**src/rtl/gray_dsr_pkg.sv**
```systemverilog
// Shared definitions for the 16-state Gray-coded source FSM: state codes, output map, obs match.
// Pure functions only; no latency or flow control.
package gray_dsr_pkg;

    localparam int N_STATES = 16;

    // State Sk is encoded as the reflected Gray code of k.
    function automatic logic [3:0] state_code(input logic [3:0] idx);
        return idx ^ (idx >> 1);
    endfunction

    function automatic logic [7:0] state_obs(input logic [3:0] idx);
        if (idx == 4'd0 || idx == 4'd15)
            return 8'h01;
        else if (idx <= 4'd7)
            return 8'h01 << idx;
        else
            return 8'h01 << (idx - 4'd7);
    endfunction

    // Set of Gray codes whose output equals obs; every state output is one-hot,
    // so zero or multi-hot observations never match anything.
    function automatic logic [15:0] match(input logic [7:0] obs);
        logic [15:0] m;
        m = '0;
        for (int k = 0; k < N_STATES; k++) begin
            if (obs == state_obs(4'(k)))
                m[state_code(4'(k))] = 1'b1;
        end
        return m;
    endfunction

endpackage

```
**src/rtl/gray_dsr_succ.sv**
```systemverilog
// Successor set of the source FSM: maps a Gray-indexed candidate set through one transition under cmd.
// Combinational; no flow control.
module gray_dsr_succ
    import gray_dsr_pkg::*;
(
    input  logic [15:0] set_in,
    input  logic [3:0]  cmd,
    output logic [15:0] set_out
);

    function automatic logic [3:0] next_idx(input logic [3:0] idx, input logic [3:0] c);
        case (idx)
            4'd0:    return c[0] ? 4'd1 : 4'd8;
            4'd1:    return (c[1:0] == 2'b11) ? 4'd2 : 4'd0;
            4'd2:    return 4'd3;
            4'd3:    return c[2] ? 4'd4 : 4'd1;
            4'd4:    return c[3] ? 4'd5 : 4'd12;
            4'd5:    return 4'd6;
            4'd6:    return (c != 4'd0) ? 4'd7 : 4'd4;
            4'd7:    return 4'd0;
            4'd8:    return (c[3:2] == 2'b01) ? 4'd9 : 4'd15;
            4'd9:    return 4'd10;
            4'd10:   return c[1] ? 4'd11 : 4'd9;
            4'd11:   return 4'd12;
            4'd12:   return (c[0] ^ c[1]) ? 4'd13 : 4'd14;
            4'd13:   return 4'd0;
            4'd14:   return 4'd15;
            default: return 4'd0;
        endcase
    endfunction

    always_comb begin
        set_out = '0;
        for (int k = 0; k < N_STATES; k++) begin
            if (set_in[state_code(4'(k))])
                set_out[state_code(next_idx(4'(k), cmd))] = 1'b1;
        end
    end

endmodule

```
**src/rtl/gray_dsr_mon.sv**
```systemverilog
// Passive monitor tracking the source FSM state from its one-hot output; flags inconsistent observations.
// Mask updates one cycle after each valid observation, aligned with the source state register; never stalls.
module gray_dsr_mon
    import gray_dsr_pkg::*;
#(
    parameter int ERR_W = 8
) (
    input  logic             clk,
    input  logic             rst_n,
    input  logic             in_valid,
    input  logic [3:0]       cmd,
    input  logic [7:0]       obs,
    output logic             locked,
    output logic [3:0]       state_est,
    output logic             err,
    output logic [ERR_W-1:0] err_cnt
);

    logic [15:0] mask;
    logic [15:0] filt;
    logic [15:0] succ_set;

    assign filt = mask & match(obs);

    gray_dsr_succ u_succ (
        .set_in  (filt),
        .cmd     (cmd),
        .set_out (succ_set)
    );

    always_ff @(posedge clk or negedge rst_n) begin
        if (!rst_n) begin
            mask    <= 16'h0001;
            err     <= 1'b0;
            err_cnt <= '0;
        end else begin
            err <= 1'b0;
            if (in_valid) begin
                if (filt != 16'h0000) begin
                    mask <= succ_set;
                end else begin
                    // No candidate explains obs: forget history and reacquire.
                    mask <= 16'hFFFF;
                    err  <= 1'b1;
                    if (err_cnt != '1)
                        err_cnt <= err_cnt + 1'b1;
                end
            end
        end
    end

    always_comb begin
        locked    = ($countones(mask) == 1);
        state_est = 4'd0;
        if (locked) begin
            for (int k = 0; k < N_STATES; k++) begin
                if (mask[k])
                    state_est = 4'(k);
            end
        end
    end

endmodule

```
**config.mk**
```make
export PLATFORM = ihp-sg13g2
export DESIGN_NAME = gray_dsr_mon
export DESIGN_NICKNAME = d
export VERILOG_FILES = /design/src/rtl/gray_dsr_pkg.sv /design/src/rtl/gray_dsr_succ.sv /design/src/rtl/gray_dsr_mon.sv
export SDC_FILE = /design/constraint.sdc
export NUM_CORES = 1
export LEC_CHECK = 0
export BUFFER_PORTS_ARGS = -buffer_cell sg13g2_buf_2
export CAP_MARGIN = 20
export CORE_MARGIN = 20
export CORE_UTILIZATION = 43
export DETAILED_ROUTE_END_ITERATION = 16
export HOLD_SLACK_MARGIN = 0.02
export PLACE_DENSITY = 0.68
export RECOVER_POWER = 25
export SLEW_MARGIN = 20
export SYNTH_ARGS = -nofsm -noshare
export SYNTH_HDL_FRONTEND = slang
export SYNTH_HIERARCHICAL = 1
export SYNTH_SLANG_ARGS = --single-unit
```
**constraint.sdc**
```tcl
create_clock -name clk -period 2.15 [get_ports clk]
set_input_delay 0 -clock clk [delete_from_list [all_inputs] [get_ports clk]]
set_output_delay 0 -clock clk [all_outputs]
set_load 0.01 [all_outputs]
```
Word-level counts from Yosys, hierarchy flattened
Index checks and enable logic that the tools add are counted.
{"block": "word_totals", "ff_bits": 25, "out_inout_bits": 14, "elab_cells": 143}
{"block": "op_classes", "bitwise_logic": 18, "n_mux": 67, "order_cmp": 16, "n_reduce_logical": 11, "eq_ne": 12, "addsub": 16}
{"cell": "2-to-1 mux 16 bit", "n": 9}
{"cell": "bitwise OR 16 bit", "n": 7}
{"cell": "2-to-1 mux 4 bit", "n": 17}
{"cell": "< comparator 4 x 5 -> 1 bit (second input constant)", "n": 8}
{"cell": "demux 1 bit (select 4 bit)", "n": 8}
{"cell": "greater-or-equal comparator 4 x 1 -> 1 bit (second input constant)", "n": 8}
{"cell": "bitwise XOR 4 x 3 -> 4 bit", "n": 8}
{"cell": "2-to-1 mux 1 bit", "n": 27}
{"cell": "adder 1 x 1 -> 2 bit", "n": 8}
{"cell": "bitwise AND 16 bit", "n": 1}
{"cell": "nonzero test 16 bit", "n": 1}
{"cell": "adder 2 x 2 -> 3 bit", "n": 4}
{"cell": "adder 3 x 3 -> 4 bit", "n": 2}
{"cell": "adder 8 x 1 -> 8 bit (second input constant)", "n": 1}
{"cell": "equality test 8 x 1 -> 1 bit (second input constant)", "n": 1}
{"cell": "equality test 8 x 2 -> 1 bit (second input constant)", "n": 1}
{"cell": "equality test 8 x 3 -> 1 bit (second input constant)", "n": 1}
{"cell": "equality test 8 x 4 -> 1 bit (second input constant)", "n": 1}
{"cell": "equality test 8 x 5 -> 1 bit (second input constant)", "n": 1}
{"cell": "equality test 8 x 6 -> 1 bit (second input constant)", "n": 1}
{"cell": "equality test 8 x 7 -> 1 bit (second input constant)", "n": 1}
{"cell": "equality test 8 bit (second input constant)", "n": 1}
{"cell": "logical AND 1 bit", "n": 8}
{"cell": "2-to-1 mux 2 bit", "n": 4}
{"cell": "other kinds (10)", "n": 11}

Depth between registers and ports, before layout
Gate-level depths: netlist of the first run.
{"block": "logic_depth", "word_depth": 29, "mapped_depth": 11, "depth_no_buf": 10}

Cells and area by module
Netlist of the first run, hierarchy kept.
{"mod": "gray_dsr_mon", "area_each_um2": 3564.6, "cells_each": 267, "n_inst": 1}
{"mod": "gray_dsr_succ", "area_each_um2": 266.7, "cells_each": 29, "n_inst": 1}

Worst setup path before layout of the first run
OpenSTA, ideal clock, no wires.
{"block": "synth_path", "kind": "reg2out", "startpoint": "register mask[5]", "endpoint": "output state_est[0]", "arrival_time_ns": 1.563, "path_stages_with_launch": 12, "path_slack_ns": 0.587, "n_path_buf": 1, "cell_sequence": "dfrbpq_1 > buf_8 > xnor2_1 > mux2_2 > a22oi_1 > nand2_1 > o21ai_1 > and4_1 > or2_1 > mux2_1 > a21o_2 > and3_1"}
{"block": "synth_between", "elab_chain_cells": 12, "elab_cells_between_ends": 17, "classes_between": "add/sub (4); eq/ne (1); mux (12)"}
{"item": "start, declared", "line_no": "gray_dsr_mon.sv:19", "text": "logic [15:0] mask;"}
{"item": "start signal, assigned", "line_no": "gray_dsr_mon.sv:40", "text": "mask <= succ_set;"}
{"item": "branches (longest 11 deep; another with adder 4 x 4 -> 5 bit)"}
{"item": "2-to-1 mux 4 bit *", "line_no": "gray_dsr_mon.sv:55", "text": "if (locked) begin"}
{"item": "end, declared", "line_no": "gray_dsr_mon.sv:14", "text": "output logic [3:0] state_est,"}
Mark *: on every way between the ends.

Worst setup path after layout of the first run
{"block": "layout_path", "startpoint": "register mask[5]", "endpoint": "output state_est[1]"}
Same word-level chain as after synthesis.

==> results of run 1 <==
[report_power, final]
group	internal, mW	switching [mW]	total [mW]
Combinational	0.105	0.118	0.223
Sequential	0.685	0.0517	0.737
Clock	0.0903	0.107	0.197
[cell usage after synthesis (2+ instances only)]
| library cell | count | area, µm² |
|---|---|---|
| nand4_1 | 2 | 21.8 |
| a22oi_1 | 18 | 195 |
| nor4_1 | 4 | 43.5 |
| buf_1 | 5 | 36.3 |
| and2_1 | 24 | 218 |
| nand3_1 | 13 | 118 |
| and4_1 | 4 | 58.1 |
| a21o_1 | 6 | 76.2 |
| and3_1 | 6 | 76.2 |
| mux2_2 | 3 | 59.9 |
| xnor2_1 | 21 | 305 |
| inv_1 | 39 | 212 |
| buf_8 | 4 | 94.3 |
| buf_2 | 2 | 18.1 |
| nor2b_1 | 21 | 191 |
| nor2_1 | 20 | 145 |
| dfrbpq_1 | 25 | 1220 |
| xor2_1 | 2 | 29.0 |
| nand2b_1 | 7 | 63.5 |
| nor3_1 | 6 | 54.4 |
| or3_1 | 4 | 50.8 |
| nand2_1 | 16 | 116 |
| a21oi_1 | 12 | 109 |
| o21ai_1 | 26 | 236 |
[timing repair]
action | in CTS | in global routing
gates resized for setup | 0 | 5
endpoints found under the setup margin | 0 | 5
setup buffers | 0 | 0
hold buffers | 2 | 0
hold endpoints to repair | 6 | 0
[sequential cells by signal, summed over array words and instances (netlist names)]
register / cells
err_cnt: 8
err: 1
mask: 16
[worst max-delay path: stages, from the launching register on]
cell	delay, ns
dfrbpq_2	0.25
xnor2_1	0.15
mux2_2	0.22
a22oi_1	0.10
nand2_1	0.10
o21ai_1	0.15
and4_1	0.22
or2_1	0.12
mux2_1	0.17
a21o_2	0.15
and3_1	0.08
buf_2	0.08
[cell families after synthesis]
| kind of cell | Yosys count |
|---|---|
| flip-flops | 25 |
| multiplexers | 4 |
| buffers and inverters | 50 |
| AO/OA/AOI/OAI | 64 |
| XOR/XNOR | 23 |
| AND/OR/NAND/NOR | 130 |
[layout make-up]
class                   count  area, µm²  share of cell area (%)
clock inverters             3       16.3                   0.396
clock buffers               5       72.6                    1.76
flip-flops and latches     25       1230                    29.9
repair buffers             40        341                    8.27
inverters                  39        212                    5.15
multi-input cells         221       2250                    54.5
[per-layer routing]
layer   vias up  global-route usage (%)  wire length [µm]
Metal4        0                       0               340
Metal2      901                    16.4              4270
Metal5        -                       0                 0
Metal3       51                    8.44              2900
Metal1     1079                       -                 -
[worst max path at each step]
stage	startpoint	to	slack (ns)	cells past startpoint
after floorplan	mask[5]$_DFFE_PN0P_	state_est[0]	0.59	11
after global placement	mask[14]$_DFFE_PN0P_	state_est[1]	0.37	11
after detailed placement	mask[5]$_DFFE_PN0P_	state_est[1]	0.33	11
after CTS	mask[5]$_DFFE_PN0P_	state_est[1]	0.09	11
after global routing	mask[5]$_DFFE_PN0P_	state_est[3]	0.003	11
final	mask[5]$_DFFE_PN0P_	state_est[1]	0.16	11
==> results.toml, run 1 <==
[clock_tree]
clock-sinks = 25
ctsHtreeMaxLevel = 2
cts_buffers = 5
cts_tree = "built"
clk_pin_slew_ns = 0.05
root_buffer = "buf_4"
cts_buffer_depth = 2
clk_latency_ns = 0.20

[sta]
maxSlewHeadroom_pct = 89.2
max_freq_ghz = 0.502
fin_crit_sh_pct = 92.7
fin_crit_ns = 1.99
rsz0062_at_grt = "false"
slew_viol_final = 0
setup_ws_ns = 0.158
worst-slew-pin-transition_ns = 0.270
hold_viol = 0
setup_viol = 0
drv_fanout = 0
clock_skew_ns = 0.00714
whs_ns = 0.0519
fin_setup_tns_ns = 0

[grt]
grt_util_all_layers_pct = 5.96
grt_overflow = 0
grt_pass1_wl_um = 12200
grt_pass1_vias = 2023
antenna_found_initial = 0
grt_max_degree = 9

[min_path]
hold_path_end = "mask[12]$_DFFE_PN0P_"
hold_path_class = "input port to register"
hold_depth = 4
min_from = "cmd[0]"

[floorplanning]
die-area_um2 = 18100
rows = 24
start_util_pct = 44.9
die_w_um = 134
fp.dieH_um = 134
core_um2 = 8530
ios = 29
nWellTaps = 0

[critical_path]
reg2reg_to = "err_cnt[3]$_DFFE_PN0P_"
arrival_ns = 1.99
reg2reg_depth = 9
rrSetupSlack_ns = 0.44
r2r-start = "mask[0]$_DFFE_PN1P_"
crit_required_ns = 2.15
worst-setup-path-type = "register to primary output"
cp_max_fo = 8
end_kind = "primary output"
critPathLaunchType = "register"

[yosys]
synth_cell_types = 30
synth_compound_area_share_pct = 16.8
ys_ff_latch = 25
syn_nets = 311
synth_comb_area_leader = "simple AND/OR/NAND/NOR gates"
synth-simple-area-share_pct = 31.0
ys.flop_type = "dfrbpq_1"
yosysSeqAreaShare_pct = 32.0
synth_area_um2 = 3830
syn-instance-count = 296
avgSynthCellArea_um2 = 12.9
ys_warn_count = 4
synth_mux_area_share_pct = 2.04
synth_xor_xnor_area_share_pct = 8.71

[finish]
final_util_pct = 48.3
num_antenna_cells = 0
final_cell_mix = "inv_1, o21ai_1, and2_1"
drive_above_1_share_pct = 10.2
final_common_cell = "inv_1"
nFillCells = 554
finalInstanceArea_um2 = 4120
fin_cells = 333
nets = 347
syn2layout_area_growth_pct = 7.58

[route]
via_per_inst = 6.10
dr_total_vias = 2031
avgRoutedWirePerCell_um = 22.6
routed_wirelength_um = 7510
drtAntennaViolNets = 0
initialDrtViolationCount = 145
drtPass1Iterations = 4
route.detailed.drc = 0

[job]
drv_cap = 0

[outcome]
outcome = "finished, final reports clean"

[power_and_ir_drop]
p_leak_nw = 287
power_mw = 1.16
irDropWorstVdd_uv = 2460
p_per_area_nw_per_um2 = 281

[placed_design]
hpwl_um = 6170
pre_cts_ws_ns = 0.331
place_area_um2 = 4010
placed_cells_incl_taps = 323
gp_congestion = 0.483
portBuffers = 28
Power figures use the tool's default switching activity.
==> inputs of run 2 (changes only) <==
--- a/config.mk
+++ b/config.mk
@@ -12,7 +12,6 @@
 export DETAILED_ROUTE_END_ITERATION = 16
 export HOLD_SLACK_MARGIN = 0.02
 export PLACE_DENSITY = 0.68
-export RECOVER_POWER = 25
 export SLEW_MARGIN = 20
 export SYNTH_ARGS = -nofsm -noshare
 export SYNTH_HDL_FRONTEND = slang
==> constraint.sdc (replaced) <==
create_clock -name clk -period 2.35 [get_ports clk]
set_input_delay 0 -clock clk [delete_from_list [all_inputs] [get_ports clk]]
set_output_delay 0 -clock clk [all_outputs]
set_load 0.01 [all_outputs]
==> results.toml, run 2 (synthesis results as in run 1) <==
[sta]
slew_viol_final = 0
drv_fanout = 0
whs_ns = 0.0531
worst-slew-pin-transition_ns = 0.300
max_freq_ghz = 0.468
fin_crit_sh_pct = 90.9
setup_ws_ns = 0.213
hold_viol = 0
fin_setup_tns_ns = 0
clock_skew_ns = 0.00479
rsz0062_at_grt = "false"
maxSlewHeadroom_pct = 88.0
fin_crit_ns = 2.14
setup_viol = 0

[route]
dr_total_vias = 1999
drtPass1Iterations = 4
drtAntennaViolNets = 0
routed_wirelength_um = 7550
via_per_inst = 6.00
avgRoutedWirePerCell_um = 22.7
route.detailed.drc = 0
initialDrtViolationCount = 128

[clock_tree]
post_cts.resized_instances = 0
cts_post_setup_buffers_inserted = 0
hold_buffers = 2
ctsHtreeMaxLevel = 2
cts_buffers = 5
clk_latency_ns = 0.19
clk_pin_slew_ns = 0.05
cts_buffer_depth = 2
clock-sinks = 25
cts_tree = "built"
root_buffer = "buf_4"

[critical_path]
cp_max_fo = 8
crit_required_ns = 2.35
reg2reg_depth = 9
arrival_ns = 2.14
reg2reg_to = "err_cnt[3]$_DFFE_PN0P_"
r2r-start = "mask[0]$_DFFE_PN1P_"
rrSetupSlack_ns = 0.55
critPathLaunchType = "register"
end_kind = "primary output"
worst-setup-path-type = "register to primary output"

[grt]
grt_pass1_vias = 2007
grt_max_degree = 9
grt_busiest_layer = "Metal2"
antenna_found_initial = 0
grt_use_metal2_pct = 16.5
grt_util_all_layers_pct = 6.00
grt_pass1_wl_um = 12400
use_metal3_pct = 8.50
grt_overflow = 0
use_metal4_pct = 0

[floorplanning]
die_w_um = 134
die-area_um2 = 18100
ios = 29
start_util_pct = 44.9
rows = 24
nWellTaps = 0
core_um2 = 8530
fp.dieH_um = 134

[finish]
drive_above_1_share_pct = 11.7
final_common_cell = "inv_1"
nets = 347
nFillCells = 544
final_cell_mix = "inv_1, buf_2, o21ai_1"
multi_input_area_um2 = 2250
syn2layout_area_growth_pct = 7.81
largest_reg_flops = 16
largestRegisters = "mask (16), err_cnt (8), err (1)"
seq_area_um2 = 1220
fin_cells = 333
regMostFlops = "mask"
num_antenna_cells = 0

[power_and_ir_drop]
power_mw = 1.06
p_per_area_nw_per_um2 = 258
p_leak_nw = 289
irDropWorstVdd_uv = 3160

[placed_design]
gp_congestion = 0.491
portBuffers = 28
pre_cts_ws_ns = 0.460
placed_cells_incl_taps = 323
hpwl_um = 6200

[min_path]
hold_path_end = "mask[12]$_DFFE_PN0P_"
hold_depth = 4
hold_path_class = "input port to register"
min_from = "cmd[0]"

[job]
drv_cap = 0

[outcome]
outcome = "finished, final reports clean"
## run 2: changes by cell type in the layout (fill, tap and decap cells not counted)
cell / previous run / this run
dfrbpq_2: 5 / 0
buf_2: 18 / 28
buf_1: 20 / 10
dfrbpq_1: 20 / 25
## run 2: worst max path at each step
stage	to	slack, ns	depth (start not counted)	from
after floorplan	state_est[0]	0.79	11	mask[5]$_DFFE_PN0P_
after global placement	state_est[1]	0.55	12	mask[7]$_DFFE_PN0P_
after detailed placement	state_est[1]	0.46	12	mask[7]$_DFFE_PN0P_
after CTS	state_est[1]	0.22	12	mask[7]$_DFFE_PN0P_
after global routing	state_est[3]	0.1	12	mask[7]$_DFFE_PN0P_
final	state_est[1]	0.21	12	mask[7]$_DFFE_PN0P_
## run 2: power breakdown
group	switching, mW	total [mW]	internal (mW)
registers	0.0468	0.673	0.626
clock network	0.0929	0.176	0.0825
logic	0.109	0.216	0.107
total	0.249	1.06	0.815
## run 2: final cells by class
type                            count  share of cell area (%)
Clock buffer                        5                    1.76
Clock inverter                      3                   0.395
Inverter                           39                    5.14
Multi-Input combinational cell    221                    54.4
Sequential cell                    25                    29.6
Timing Repair Buffer               40                    8.70
## run 2: layer usage
metal | routed length (µm) | part of all wire [%]
Metal2 | 4440 | 59
Metal3 | 2960 | 39
Metal4 | 158 | 2.1
Metal5 | 0 | 0
## run 2: worst max-delay path: stages, from the launching register on
cell	delay (ns)
dfrbpq_1	0.20
buf_1	0.17
xnor2_1	0.13
xnor2_1	0.12
xnor2_1	0.18
a21oi_2	0.13
o21ai_1	0.15
a22oi_1	0.15
o21ai_1	0.14
nand4_1	0.15
mux2_2	0.20
and3_1	0.13
buf_2	0.09
## run 2: stage by stage
stage | cell area, µm² | util, %
4_1_cts | 4130 | 48.4
6_report | 4130 | 48.4
3_3_place_gp | 4010 | 47.0
2_1_floorplan | 3830 | -
5_1_grt | 4130 | 48.4
3_5_place_dp | 4010 | 47.0
==> inputs of run 3 (changes only) <==
--- a/config.mk
+++ b/config.mk
@@ -11,7 +11,7 @@
 export CORE_UTILIZATION = 43
 export DETAILED_ROUTE_END_ITERATION = 16
 export HOLD_SLACK_MARGIN = 0.02
-export PLACE_DENSITY = 0.68
+export PLACE_DENSITY = 0.7
 export SLEW_MARGIN = 20
 export SYNTH_ARGS = -nofsm -noshare
 export SYNTH_HDL_FRONTEND = slang
==> constraint.sdc (replaced) <==
create_clock -name clk -period 1.8 [get_ports clk]
set_input_delay 0 -clock clk [delete_from_list [all_inputs] [get_ports clk]]
set_output_delay 0 -clock clk [all_outputs]
set_load 0.01 [all_outputs]
==> results.toml, run 3 (synthesis results as in run 1) <==
[outcome]
outcome = "complete, but fails checks"
violations = "setup timing"

[floorplanning]
nWellTaps = 0
fp.dieH_um = 134
rows = 24
core_um2 = 8530
die-area_um2 = 18100
start_util_pct = 44.9
ios = 29
die_w_um = 134

[placed_design]
pre_cts_ws_ns = 0.0627
place_area_um2 = 4150
hpwl_um = 6300
portBuffers = 28
gp_congestion = 0.517
placed_cells_incl_taps = 343

[critical_path]
crit_path_max_incr_delay_ns = 0.21
cp_max_fo = 5
crit_required_ns = 1.80
r2r-start = "mask[0]$_DFFE_PN1P_"
cp_common_cell = "o21ai_1"
end_kind = "primary output"
worst-setup-path-type = "register to primary output"
arrival_ns = 1.93
critPathLaunchType = "register"
cp-startpoint = "mask[13]$_DFFE_PN0P_"
slowest_stage = "dfrbpq_1"
cp_cell_sequence = "buf_1, inv_1, o21ai_1, xnor2_1, nand3b_1, and4_1, o21ai_1, nand4_1, mux2_2, and3_1, buf_2"

[route]
route.detailed.drc = 0
initialDrtViolationCount = 200
routed_wirelength_um = 7710
avgRoutedWirePerCell_um = 21.1
wl_metal2_um = 4200
wl_metal3_um = 3170
drtAntennaViolNets = 0
drtPass1Iterations = 4
dr_total_vias = 2183
wl_metal4_um = 344
via_per_inst = 5.98

[clock_tree]
cts_tree = "built"
clk_latency_ns = 0.19
cts_buffer_depth = 2
clk_pin_slew_ns = 0.05
cts_buffers = 5
root_buffer = "buf_4"
ctsHtreeMaxLevel = 2
clock-sinks = 25

[power_and_ir_drop]
power_mw = 1.41
irDropWorstVdd_uv = 2570
p_leak_nw = 278
p_per_area_nw_per_um2 = 323

[finish]
finalInstanceArea_um2 = 4370
nets = 379
largest_reg_flops = 16
drive_above_1_share_pct = 11.8
fin_cells = 365
syn2layout_area_growth_pct = 14.1
final_common_cell = "inv_1"
largestRegisters = "mask (16), err_cnt (8), err (1)"
final_cell_mix = "inv_1, buf_1, buf_2"
regMostFlops = "mask"
num_antenna_cells = 0

[sta]
slew_viol_final = 0
worst-slew-pin-transition_ns = 0.239
fin_crit_sh_pct = 107
fin_crit_ns = 1.93
drv_fanout = 0
setup_viol = 5
clock_skew_ns = 0.00439
setup_ws_ns = -0.130
hold_viol = 0
max_freq_ghz = 0.518
maxSlewHeadroom_pct = 90.5
whs_ns = 0.0429
rsz0062_at_grt = "true"

[grt]
antenna_found_initial = 0
grt_overflow = 0
grt_pass1_vias = 2105
grt_util_all_layers_pct = 5.99
grt_max_degree = 9
grt_pass1_wl_um = 12300

[min_path]
min_from = "cmd[0]"
hold_path_class = "input port to register"

[job]
drv_cap = 0
[run 3: cell types whose count changed in the layout (fill, tap and decap cells not counted), sizes merged]
cell  previous run  this run
buf             43        75
[run 3: where the power goes]
part	switching, mW	internal [mW]
combinational	0.153	0.153
sequential	0.0569	0.818
clock	0.124	0.108
[run 3: worst paths after layout]
check                                          to  cells past startpoint  slack (ns)
max                                  state_est[0]                     11       -0.13
min                          mask[12]$_DFFE_PN0P_                      4        0.04
max reg2reg                err_cnt[3]$_DFFE_PN0P_                     10        0.21
min reg2reg                err_cnt[3]$_DFFE_PN0P_                      1        0.30
max in group asynchronous     mask[3]$_DFFE_PN0P_                      4        0.91
min in group asynchronous           err$_DFF_PN0_                      2        0.37
[run 3: per-stage QoR]
step	util (%)	TNS [ns]
2_1_floorplan	-	0
3_3_place_gp	48.7	0
3_5_place_dp	48.7	0
4_1_cts	51.0	-0.575
5_1_grt	51.2	-1.84
6_report	51.2	-0.619
[run 3: routing by layer]
metal,track usage [%],vias up,part of all wire (%)
Metal1,-,1147,-
Metal2,15.9,982,54
Metal3,8.92,52,41
Metal4,0,2,4.5
Metal5,0,-,0.039
[run 3: repair_timing]
| action | CTS | global route |
|---|---|---|
| endpoints found under the hold margin | 5 | 0 |
| hold buffers | 2 | 0 |
| gates resized for setup | 3 | 1 |
| gates cloned | 0 | 0 |
| setup buffers | 9 | 3 |
| setup endpoints to repair | 5 | 5 |
| pin swaps | 15 | 7 |
[run 3: area by class of cell]
cell class	count	area [µm²]
Clock inverter	3	16.3
Timing Repair Buffer	72	593
Fill cell	526	4160
Clock buffer	5	72.6
Inverter	39	212
Sequential cell	25	1230
Multi-Input combinational cell	221	2250
[run 3: worst max-delay path, delay by kind of cell, from the launching register on]
| family | cells | cell delay, ns |
|---|---|---|
| flip-flops | 1 | 0.21 |
| AND/OR/NAND/NOR | 4 | 0.56 |
| buffers and inverters | 3 | 0.30 |
| XOR/XNOR | 1 | 0.17 |
| AO/OA/AOI/OAI | 2 | 0.28 |
| multiplexers | 1 | 0.20 |
